## config.mk

```make
export PLATFORM = ihp-sg13g2
export DESIGN_NAME = fir_mac_sequencer
export DESIGN_NICKNAME = d
export VERILOG_FILES = /design/src/rtl/fir_mac_sequencer.sv
export SDC_FILE = /design/constraint.sdc
export NUM_CORES = 1
export LEC_CHECK = 0
export BUFFER_PORTS_ARGS = -buffer_cell sg13g2_buf_4
export CAP_MARGIN = 0
export CORE_AREA = 18 18 81 84
export DETAILED_ROUTE_END_ITERATION = 16
export DIE_AREA = 0 0 99 102
export GPL_ROUTABILITY_DRIVEN = 0
export HOLD_SLACK_MARGIN = 0.1
export PLACE_DENSITY = 0.61
export SYNTH_ARGS = -nofsm -noshare
export SYNTH_HDL_FRONTEND = slang
export SYNTH_SLANG_ARGS = --single-unit
```

## constraint.sdc

```tcl
create_clock -name Clk -period 1.8 [get_ports Clk]
set_clock_uncertainty 0.1 [all_clocks]
set_input_delay 0.36 -clock Clk [delete_from_list [all_inputs] [get_ports Clk]]
set_output_delay 0.36 -clock Clk [all_outputs]
set_load 0.02 [all_outputs]
```

## src/rtl/fir_mac_sequencer.sv

```systemverilog
// Tap scheduler for a shared pipelined complex multiplier and accumulator:
// pulls samples, issues one tap per cycle and tracks products in flight.
module fir_mac_sequencer #(
   parameter int NTAPS    = 4,
   parameter int MULT_LAT = 6,
   parameter int TAPW     = $clog2(NTAPS)
) (
   input  logic            Clk,
   input  logic            Reset,
   input  logic            fifo_empty,
   input  logic            PushCoef,
   output logic            fifo_PullOut,
   output logic            mult_issue,
   output logic [TAPW-1:0] tap_idx,
   output logic            acc_load,
   output logic            acc_en,
   output logic            PushOut,
   output logic            busy,
   output logic            coef_err
);

   typedef enum logic [0:0] {
      IDLE  = 1'b0,
      ISSUE = 1'b1
   } state_t;

   state_t                state_r;
   state_t                state_s;
   logic [TAPW-1:0]       cnt_r;
   logic [TAPW-1:0]       cnt_s;
   logic [MULT_LAT-1:0]   vld_r;
   logic [MULT_LAT-1:0]   first_r;
   logic [MULT_LAT-1:0]   last_r;
   logic                  push_r;
   logic                  coef_err_r;
   logic                  coef_hold_r;
   logic                  pull_s;
   logic                  issue_s;
   logic                  last_tap_s;
   logic                  busy_s;

   // Next-state, tap counter and pull decision
   always_comb begin
      state_s    = state_r;
      cnt_s      = cnt_r;
      pull_s     = 1'b0;
      issue_s    = 1'b0;
      last_tap_s = (cnt_r == TAPW'(NTAPS - 1));
      case (state_r)
         IDLE: begin
            if (!fifo_empty && !PushCoef) begin
               pull_s  = 1'b1;
               state_s = ISSUE;
               cnt_s   = {TAPW{1'b0}};
            end else begin
               state_s = IDLE;
            end
         end
         ISSUE: begin
            issue_s = 1'b1;
            if (last_tap_s) begin
               cnt_s = {TAPW{1'b0}};
               // a coefficient write seen during this sample also blocks the back-to-back pull
               if (!fifo_empty && !PushCoef && !coef_hold_r) begin
                  pull_s  = 1'b1;
                  state_s = ISSUE;
               end else begin
                  state_s = IDLE;
               end
            end else begin
               cnt_s = cnt_r + TAPW'(1);
            end
         end
         default: begin
            state_s = IDLE;
            cnt_s   = {TAPW{1'b0}};
         end
      endcase
   end

   assign busy_s = (state_r == ISSUE) | (|vld_r) | push_r;

   // State, counter and coefficient-write bookkeeping
   always_ff @(posedge Clk or posedge Reset) begin
      if (Reset) begin
         state_r     <= IDLE;
         cnt_r       <= {TAPW{1'b0}};
         coef_err_r  <= 1'b0;
         coef_hold_r <= 1'b0;
      end else begin
         state_r    <= state_s;
         cnt_r      <= cnt_s;
         coef_err_r <= coef_err_r | (PushCoef & busy_s);
         if (state_r == ISSUE) begin
            coef_hold_r <= coef_hold_r | PushCoef;
         end else begin
            coef_hold_r <= 1'b0;
         end
      end
   end

   // In-flight product tracking and completion pulse
   always_ff @(posedge Clk or posedge Reset) begin
      if (Reset) begin
         vld_r   <= {MULT_LAT{1'b0}};
         first_r <= {MULT_LAT{1'b0}};
         last_r  <= {MULT_LAT{1'b0}};
         push_r  <= 1'b0;
      end else begin
         vld_r[0]   <= issue_s;
         first_r[0] <= issue_s & (cnt_r == {TAPW{1'b0}});
         last_r[0]  <= issue_s & last_tap_s;
         for (int i = 1; i < MULT_LAT; i++) begin
            vld_r[i]   <= vld_r[i-1];
            first_r[i] <= first_r[i-1];
            last_r[i]  <= last_r[i-1];
         end
         push_r <= vld_r[MULT_LAT-1] & last_r[MULT_LAT-1];
      end
   end

   // Pull is gated so that every output is low while reset is held
   assign fifo_PullOut = pull_s & ~Reset;
   assign mult_issue   = issue_s;
   assign tap_idx      = issue_s ? cnt_r : {TAPW{1'b0}};
   assign acc_en       = vld_r[MULT_LAT-1];
   assign acc_load     = vld_r[MULT_LAT-1] & first_r[MULT_LAT-1];
   assign PushOut      = push_r;
   assign busy         = busy_s;
   assign coef_err     = coef_err_r;

endmodule

```

* Word-level counts from Yosys, hierarchy flattened
Index checks and enable logic that the tools add are counted.
Word-level totals: flip-flop bits (word level) 24, input bits 4, output and inout bits 9, logic and storage cells 42
Operators by class: $add $sub $neg 1, eq/ne operators 2, mux-type cells 12, bitwise gates (word level) 12, reduce and logical (&&, ||, !) cells 7
Operators by type and width (count):
- 1-bit AND | 6
- 1-bit two-way mux | 6
- 2-bit two-way mux | 3
- 6-bit OR reduction | 1
- 1-bit bitwise OR | 4
- 1-bit case mux with 2 select lines | 2
- 2-bit case mux with 2 select lines | 1
- 1-bit zero test | 3
- 2-bit by 1-bit adder with 2-bit output, second input constant | 1
- 2-bit == test, second input constant | 1
- 1-bit logical AND | 2
- 2-bit zero test | 1
- 2-bit != test, second input constant | 1
- 1-bit NOT | 2

* Depth between registers and ports, before layout
Gate-level depths: netlist of the first run.
depth after elaboration 7, mapped depth 3, gate-level depth less buffers 3

* Worst setup path before layout of the first run
Ideal clock, no wire load.
kind input to output, start point input port PushCoef, end point output port fifo_PullOut, arrival 0.671 ns, required time 1.340 ns, setup slack 0.669 ns, stages 3, path buffers 0, cells stage by stage or2_1 -> nor2_1 -> and2_1
On the way: word-level cells in the longest chain between the ends 7, elaborated cells between the ends (all ways) 8, those cells by class mux (4); bitwise (1); reduce/logical (3)
RTL lines:
- from (decl) | RTL line 11 | input logic PushCoef,
- 1-bit zero test * | RTL line 51, 64
- 1-bit logical AND * | RTL line 51, 64
- 1-bit logical AND | RTL line 64 | if (!fifo_empty && !PushCoef && !coef_hold_r) begin
- 1-bit two-way mux | RTL line 64
- 1-bit two-way mux | RTL line 61 | if (last_tap_s) begin
- 1-bit case mux with 2 select lines * | RTL line 49 | case (state_r)
- 1-bit AND * | RTL line 123 | assign fifo_PullOut = pull_s & ~Reset;
- to (decl) | RTL line 12 | output logic fifo_PullOut,
Mark *: on every way between the ends. The rest lies on a longest branch, timed or not.

* Worst setup path after layout of the first run
start point register state_r, end point output port tap_idx[0]
On the way: word-level cells in the longest chain between the ends 2
RTL lines:
- from (decl) | RTL line 27 | state_t state_r;
- from (signal assigned) | RTL line 91 | state_r <= state_s;
- 1-bit two-way mux | RTL line 49
- 2-bit two-way mux | RTL line 125 | assign tap_idx = issue_s ? cnt_r : {TAPW{1'b0}};
- to (decl) | RTL line 14 | output logic [TAPW-1:0] tap_idx,
No other way between the ends.

==> key figures, run 1 <==
CTS
  • Clock sink count: 24
  • Worst skew pair latency: 0.19 ns
  • TritonCTS Buffers: 5
  • Post-CTS sizing: 0
  • Clk slew on worst S/H paths: 0.06 ns
  • CTS tree: built
  • Clk buf depth: 2
  • Root buf cell: buf_2
  • H-tree depth: 2
  • Number of post-CTS setup repair buffers: 0
  • CTS Hold Bufs: 0

Synthesis
  • Sequential share of the synthesized area: between 80% and 90%
  • Synth Register Bits: 24
  • Netlist cell types: 16
  • Top FF cell, synth: dfrbpq_1
  • Synth Net Count: 56
  • Cell Area, Synth: roughly 1500 µm²
  • Most frequent cell after synthesis: dfrbpq_1
  • Area leader, netlist: dfrbpq_1
  • Top post-synthesis cells by area: dfrbpq_1 (81%), and2_1 (3.1%), nor4_2 (3.0%), nand2_1 (2.0%), o21ai_1 (1.9%)
  • Synth Instances: between 50 and 60
  • Synth warn: 1
  • Post-synth top cells: dfrbpq_1 (24), and2_1 (5), nand2_1 (4), o21ai_1 (3)
  • Area share of the largest cell type after synthesis: slightly above 80%
  • Syn avg cell area: roughly 28 µm²

Global route
  • Gr ovfl total: 0
  • Vias in the first global route: between 400 and 500
  • First-pass GRT wire length: approximately 2900 µm
  • Initial antenna violation count: 0
  • Pin count of the biggest net entering global routing: 9
  • Total track usage: under 10%

Cells and area
  • Nets: 80
  • Number of antenna diodes: 0
  • P&R area growth vs syn: 17.4%
  • Fillcell total: 246
  • Share of layout cells above drive strength 1: between 20 and 30%
  • Non-Filler Instances: 74
  • Sequential cell area: 1180 µm²
  • Post-route design area: between 1500 and 2000 µm²
  • Fin util: 42.7%
  • Multi-input gate area: ~260 µm²

Route
  • Pre-Repair DR Iteration Count: 3
  • Final wirelength: ~1700 µm
  • Vias per cell: just under 6
  • Post-detailed-route count of antenna-violating nets: 0
  • Initial DRC count: 4
  • Vias: 428
  • Drc violations: 0
  • Average wire per standard cell: about 23 µm

Die
  • Die area: 10100 µm²
  • Chip Height: slightly above 100 µm
  • Initial Util: 36.4%
  • Well tap count: 0
  • # rows: 17
  • Core area: 4010 µm²
  • Die X: 99 µm
  • Top Ports: 13

Timing
  • Final Hold Vio Count: 0
  • Max-fanout violation count: 0
  • RSZ-0062 raised after global routing: no
  • PnR worst setup slack: around 0.42 ns
  • Worst Tran Pin Value: about 0.21 ns
  • Final setup viols: 0
  • Final TNS setup: 0 ns
  • Rel. slew slack: 91.5%
  • Final worst-path cycle share: 76.7%
  • Achievable Freq: just over 0.7 GHz
  • Slew Viols, Final: 0
  • Worst hold slack: 0.104 ns
  • Minimum clock period: about 1.4 ns

Setup path
  • Highest cell delay on the worst timing path: 0.23 ns
  • Worst-path fanout max: 6
  • Crit-path slowest cell: dfrbpq_1
  • CP startpoint: state_r
  • Crit path capture type: output port
  • Worst Path Required: 1.34 ns
  • Crit Path Class: flip-flop to output port
  • Startpoint Class: flip-flop
  • Crit-path leading delay family: buffers and inverters
  • CP most frequent cell: buf_1
  • CP bufs+invs: 3
  • Critical-path cell list: buf_1 -> buf_1 -> and2_1 -> buf_4
  • FF-to-FF Start: state_r
  • Critical path arrival: about 0.9 ns

Power and ir drop
  • Pwr Total: between 1 and 1.5 mW
  • Leak: roughly 150 nW
  • Power per cell area: around 840 nW/µm²
  • Peak supply drop: 0.00484 V

Min path
  • Hold_sp: first_r[0]
  • Hold/Removal Path Class: flip-flop to flip-flop

Placed design
  • Placed Cells: 69
  • IO Port Bufs: 12
  • Worst slack, placed: roughly 0.52 ns
  • Placed cell areas: 1670 µm²

Outcome
  • Status: completed

Run
  • Max Cap Viol: 0
[power by group]
part / internal (mW) / switching [mW]
sequential: 0.987 / 0.0721
clock: 0.0556 / 0.0975
combinational: 0.114 / 0.105
total: 1.16 / 0.275
[cell families (layout without fill, tap and decap cells)]
group / after synthesis / in the layout / synth area share, %
xor+xnor: 1 / 1 / 0.995
simple gates: 18 / 18 / 12.8
buf+inv: 3 / 25 / 1.37
flops: 24 / 24 / 80.6
compound gates: 6 / 6 / 4.23
[final timing paths]
path	slack [ns]	to	cells past startpoint
min in group asynchronous	0.35	coef_hold_r	2
min reg2reg	0.10	first_r[1]	0
max reg2reg	0.92	first_r[0]	4
max in group asynchronous	0.88	first_r[5]	4
max	0.42	tap_idx[0]	4
min	0.10	first_r[1]	0
[routing by layer]
layer	global-route usage (%)	wire (µm)	up-vias
Metal5	0	0	-
Metal4	0	0	0
Metal3	4.72	823	0
Metal2	6.25	881	194
Metal1	-	-	234
[cells in the final DEF (no fill, tap or decap), drive strengths merged]
master	netlist	routed
or2	1	1
nand2b	1	1
nand3b	1	1
xor2	1	1
and3	1	1
o21ai	3	3
a21oi	1	1
buf	1	23
and2	5	5
nor4	2	2
a21o	2	2
nor2	2	2
dfrbpq	24	24
nand2	5	5
inv	2	2
[sequential cells by signal, summed over array words and instances (netlist names)]
name / count
first_r: 6
last_r: 6
vld_r: 6
cnt_r: 2
PushOut: 1
coef_err: 1
coef_hold_r: 1
state_r: 1
[final cells by class]
cell class / count / share of cell area (%)
repair buffers: 18 / 12.7
multi-input cells: 25 / 15.4
flip-flops and latches: 24 / 68.6
inverters: 2 / 0.636
clock buffers: 5 / 2.65
Power figures use the tool's default switching activity.
==> run 2: changes to the inputs <==
- ABC_AREA: not set -> 1
- PLACE_DENSITY: 0.61 -> 0.65
- clock period: 1.8 -> 1.18 ns (I/O delays scaled with it)
==> run 2 against run 1 <==
Net effect: area after synthesis up 5.8%; register-to-register slack worse by 0.47 ns; highest routed layer is now Metal4; sequential share of layout area down 3.5 points; global-route usage up 0.42 points; largest power group unchanged; final cell count increased by 22%.
==> key figures, run 2 <==
Global route
  • Pin count of the biggest net entering global routing: 9
  • Gr ovfl total: 0
  • First-pass GRT wire length: around 3300 µm
  • Vias in the first global route: approximately 550
  • Initial antenna violation count: 0
  • Total track usage: under 10%

CTS
  • Number of post-CTS setup repair buffers: 0
  • H-tree depth: 2
  • TritonCTS Buffers: 5
  • Worst skew pair latency: 0.19 ns
  • CTS tree: built
  • Root buf cell: buf_2
  • Clk buf depth: 2
  • Clk slew on worst S/H paths: 0.06 ns
  • Clock sink count: 24

Route
  • Final wirelength: about 1900 µm
  • Initial DRC count: 19
  • Metal2 Routed Length: around 960 µm
  • WL Metal4: around 8 µm
  • Post-detailed-route count of antenna-violating nets: 0
  • Pre-Repair DR Iteration Count: 4
  • Vias: 483
  • Metal3 Wirelength: 895 µm
  • Vias per cell: 5.37
  • Average wire per standard cell: slightly above 20 µm
  • Drc violations: 0

Power and ir drop
  • Power per cell area: ~1300 nW/µm²
  • Leak: roughly 150 nW
  • Pwr Total: about 2.3 mW
  • Peak supply drop: 0.0169 V

Placed design
  • IO Port Bufs: 12
  • Dpl hpwl: between 1000 and 1500 µm
  • Placed cell areas: 1740 µm²

Die
  • Chip Height: about 100 µm
  • Well tap count: 0
  • Die area: approximately 10000 µm²
  • # rows: 17
  • Core area: approximately 4000 µm²
  • Top Ports: 13
  • Die X: a little under 100 µm
  • Initial Util: between 30% and 40%

Timing
  • Final setup viols: 0
  • Achievable Freq: approximately 0.92 GHz
  • Max-fanout violation count: 0
  • Slew Viols, Final: 0
  • Final Hold Vio Count: 0
  • Final worst-path cycle share: between 90% and 100%
  • Rel. slew slack: about nine tenths
  • Minimum clock period: between 1 and 1.5 ns
  • Final TNS setup: 0 ns
  • RSZ-0062 raised after global routing: no
  • Worst Tran Pin Value: about 0.21 ns

Cells and area
  • Commonest non-fill, non-tap cell in the layout: dfrbpq_1
  • Number of antenna diodes: 0
  • Most frequent cells in the layout: dfrbpq_1 (23), buf_4 (12), inv_1 (11)
  • Share of layout cells above drive strength 1: around two fifths
  • Top flop regs: first_r: 6 flops, last_r: 6 flops, vld_r: 6 flops
  • Nets: 96
  • Fillcell total: between 200 and 250
  • P&R area growth vs syn: 17.0%
  • Post-route design area: 1810 µm²

Run
  • Max Cap Viol: 0

Synthesis
  • Top post-synthesis cells by area: dfrbpq_1 (76%), inv_1 (4.2%), nand2_2 (4.2%), nand2_1 (2.8%), inv_2 (2.4%)
  • Synth Instances: between 60 and 70
  • Top FF cell, synth: dfrbpq_1
  • Most frequent cell after synthesis: dfrbpq_1
  • Sequential share of the synthesized area: 76.1%
  • Syn avg cell area: roughly 22 µm²
  • Area share of the largest cell type after synthesis: between 70 and 80%
  • Synth Net Count: 73
  • Area leader, netlist: dfrbpq_1
  • Synth Register Bits: 24
  • Cell Area, Synth: about 1500 µm²
  • Post-synth top cells: dfrbpq_1 (24), inv_1 (12), nand2_1 (6), nand2_2 (6), inv_2 (5)
  • Netlist cell types: 14
  • Synth warn: 1

Setup path
  • Worst-path fanout max: 5
  • Startpoint Class: flip-flop
  • Crit path capture type: output port
  • Critical path arrival: ~0.75 ns
  • R2R Setup Slk: 0.45 ns
  • Crit Path Class: flip-flop to output port
  • Worst Path Required: roughly 0.84 ns

Outcome
  • Status: completed

Min path
  • Hold/Removal Path Class: flip-flop to flip-flop
-- run 2: cell types whose count changed after synthesis, sizes merged, moves of 2 or more --
| cell | delta |
|---|---|
| and2 | -5 |
| inv | +16 |
| a21oi | +2 |
| nor2 | +2 |
| a21o | -2 |
| nand3 | +3 |
| nor4 | -2 |
| nand2 | +7 |
-- run 2: timing repair --
action | in CTS | in global routing
gates resized for setup | 0 | 1
hold buffers | 0 | 1
hold endpoints to repair | 0 | 1
endpoints found under the setup margin | 0 | 1
-- run 2: critical path: stages, from the launching register on --
cell      delay (ns)
dfrbpq_1        0.24
nand3_1         0.11
a21oi_1         0.09
buf_4           0.12
-- run 2: worst paths after layout --
kind	startpoint	end	depth (start not counted)
setup / recovery	cnt_r[1]	fifo_PullOut	3
hold / removal	last_r[4]	last_r[5]	0
setup reg to reg	state_r	coef_err	6
hold reg to reg	last_r[4]	last_r[5]	0
max in group asynchronous	Reset	vld_r[5]	4
min in group asynchronous	Reset	vld_r[0]	2
-- run 2: area by class of cell --
cell class / instances / area (µm²) / area share, %
multi-input combinational: 27 / 256 / 14.2
inverter: 18 / 114 / 6.33
timing repair buffer: 16 / 214 / 11.8
sequential: 24 / 1180 / 65.2
clock buffer: 5 / 45.4 / 2.51
-- run 2: metrics by stage --
stage / setup slack, ns / std cells / utilization [%] / hold slack (ns)
2_1_floorplan: 0.120 / 69 / - / 0.0836
3_3_place_gp: 0.186 / 84 / 43.5 / 0.0838
3_5_place_dp: 0.173 / 84 / 43.5 / 0.0842
4_1_cts: 0.0468 / 89 / 44.6 / 0.101
5_1_grt: 0.0141 / 90 / 45.1 / 0.108
6_report: 0.0904 / 90 / 45.1 / 0.100
-- run 2: cell families after synthesis --
family	count (synthesis)	synth area share [%]
simple gates	21	12.9
compound gates	6	3.64
flops	24	76.1
buf+inv	18	7.29
-- run 2: power breakdown --
| part | total, mW | internal, mW | switching [mW] |
|---|---|---|---|
| Combinational | 0.407 | 0.188 | 0.219 |
| Sequential | 1.68 | 1.57 | 0.107 |
| Clock | 0.233 | 0.0847 | 0.148 |
-- run 2: metal layers --
layer | track usage (%) | part of all wire, % | vias to the layer above
Metal1 | - | - | 268
Metal2 | 7.24 | 52 | 210
Metal3 | 5.43 | 48 | 5
Metal4 | 0 | 0.43 | 0
Metal5 | 0 | 0 | -
==> run 3: changes to the inputs <==
- PLACE_DENSITY: 0.65 -> not set
- PLACE_DENSITY_LB_ADDON: not set -> 0.25
==> run 3 against run 2 <==
Net effect: combinational power decreased by 1%; global-route usage decreased by 0.23 points; final cell count unchanged; via count decreased by 6.4%; hold slack about the same; sequential cell count unchanged.
==> key figures, run 3 (same netlist as run 2, synthesis figures left out) <==
Outcome
  • Status: completed

Timing
  • Worst Tran Pin Value: between 0.2 and 0.25 ns
  • Rel. slew slack: 91.3%
  • Final Hold Vio Count: 0
  • PnR worst setup slack: 0.0858 ns
  • Achievable Freq: around 0.9 GHz
  • Final worst-path cycle share: between 90 and 100%
  • RSZ-0062 raised after global routing: no
  • Slew Viols, Final: 0
  • Max-fanout violation count: 0
  • Final setup viols: 0
  • Final TNS setup: 0 ns
  • Minimum clock period: between 1 and 1.5 ns

Power and ir drop
  • Power per cell area: 1280 nW/µm²
  • Leak: ~140 nW
  • Peak supply drop: about 0.010 V

Route
  • Vias: approximately 450
  • WL Metal4: 0 µm
  • Average wire per standard cell: between 20 and 25 µm
  • Post-detailed-route count of antenna-violating nets: 0
  • Drc violations: 0
  • Initial DRC count: 16
  • Metal2 Routed Length: 1110 µm
  • Pre-Repair DR Iteration Count: 3
  • Metal3 Wirelength: around 740 µm
  • Vias per cell: 5.02
  • Final wirelength: around 1900 µm

Setup path
  • Startpoint Class: flip-flop
  • Worst-path fanout max: 7
  • Worst Path Required: 0.84 ns
  • Critical path arrival: 0.76 ns
  • Crit path capture type: output port
  • Crit Path Class: flip-flop to output port

Die
  • Well tap count: 0
  • Die X: approximately 100 µm
  • Top Ports: 13
  • Core area: 4010 µm²
  • # rows: 17
  • Chip Height: approximately 100 µm
  • Die area: 10100 µm²
  • Initial Util: between 30 and 40%

Placed design
  • IO Port Bufs: 12
  • Dpl hpwl: about 1400 µm
  • Worst slack, placed: 0.219 ns

CTS
  • Root buf cell: buf_2
  • Clk buf depth: 2
  • TritonCTS Buffers: 5
  • Clk slew on worst S/H paths: 0.06 ns
  • Worst skew pair latency: 0.19 ns
  • H-tree depth: 2
  • Clock sink count: 24
  • Number of post-CTS setup repair buffers: 0
  • CTS tree: built

Cells and area
  • Nets: 96
  • P&R area growth vs syn: 16.9%
  • Commonest non-fill, non-tap cell in the layout: dfrbpq_1
  • Top flop regs: first_r: 6 flops, last_r: 6 flops, vld_r: 6 flops
  • Number of antenna diodes: 0
  • Most frequent cells in the layout: dfrbpq_1 (23), buf_4 (12), inv_1 (11)
  • Multi-input gate area: between 200 and 300 µm²
  • Share of layout cells above drive strength 1: 38.9%
  • Fillcell total: 254
  • Sequential cell area: 1180 µm²

Global route
  • Vias in the first global route: 509
  • Gr ovfl total: 0
  • Pin count of the biggest net entering global routing: 9
  • First-pass GRT wire length: between 3000 and 4000 µm
  • Total track usage: 2.90%
  • Initial antenna violation count: 0

Run
  • Max Cap Viol: 0

Min path
  • Hold/Removal Path Class: flip-flop to flip-flop
run 3: timing repair:
| item | in CTS | in global routing |
|---|---|---|
| gates resized for setup | 0 | 1 |
| hold endpoints to repair | 1 | 0 |
| hold buffers | 1 | 0 |
| setup endpoints to repair | 0 | 1 |
run 3: path summary, 6_finish.rpt:
kind / end / from / cells after the start / slack, ns
max: busy / state_r / 5 / 0.09
min: first_r[4] / first_r[3] / 0 / 0.10
max reg2reg: cnt_r[1] / state_r / 3 / 0.39
min reg2reg: first_r[4] / first_r[3] / 0 / 0.10
min in group asynchronous: last_r[2] / Reset / 2 / 0.16
max in group asynchronous: first_r[1] / Reset / 3 / 0.54
run 3: stage by stage:
step                      area, µm²  hold slack, ns  std cells  util, %  power (mW)
final                          1810           0.100         90     45.0        2.31
after global routing           1810           0.109         90     45.0        2.43
after CTS                      1800           0.102         90     45.0        2.34
after detailed placement       1740          0.0842         84     43.4        2.11
after global placement         1740          0.0851         84     43.4        2.09
after floorplan                1550          0.0836         69        -        1.92
run 3: power by group:
part           internal [mW]  switching [mW]  total, mW
clock                 0.0848           0.150      0.235
sequential              1.57           0.108       1.68
combinational          0.188           0.213      0.401
run 3: worst max-delay path, cell delays in order, from the launching register on:
cell	delay, ns
dfrbpq_1	0.26
inv_4	0.05
nand2_2	0.05
nor2_2	0.05
nand2_2	0.07
buf_4	0.09
run 3: routing by layer:
| metal | global-route usage [%] | share of wire (%) |
|---|---|---|
| Metal2 | 7.57 | 60 |
| Metal3 | 4.35 | 40 |
| Metal4 | 0 | 0 |
| Metal5 | 0 | 0 |
run 3: layout make-up:
| cell class | count | share of cell area (%) |
|---|---|---|
| Multi-Input combinational cell | 27 | 14.2 |
| Inverter | 18 | 6.33 |
| Sequential cell | 24 | 65.2 |
| Clock buffer | 5 | 2.51 |
| Timing Repair Buffer | 16 | 11.8 |
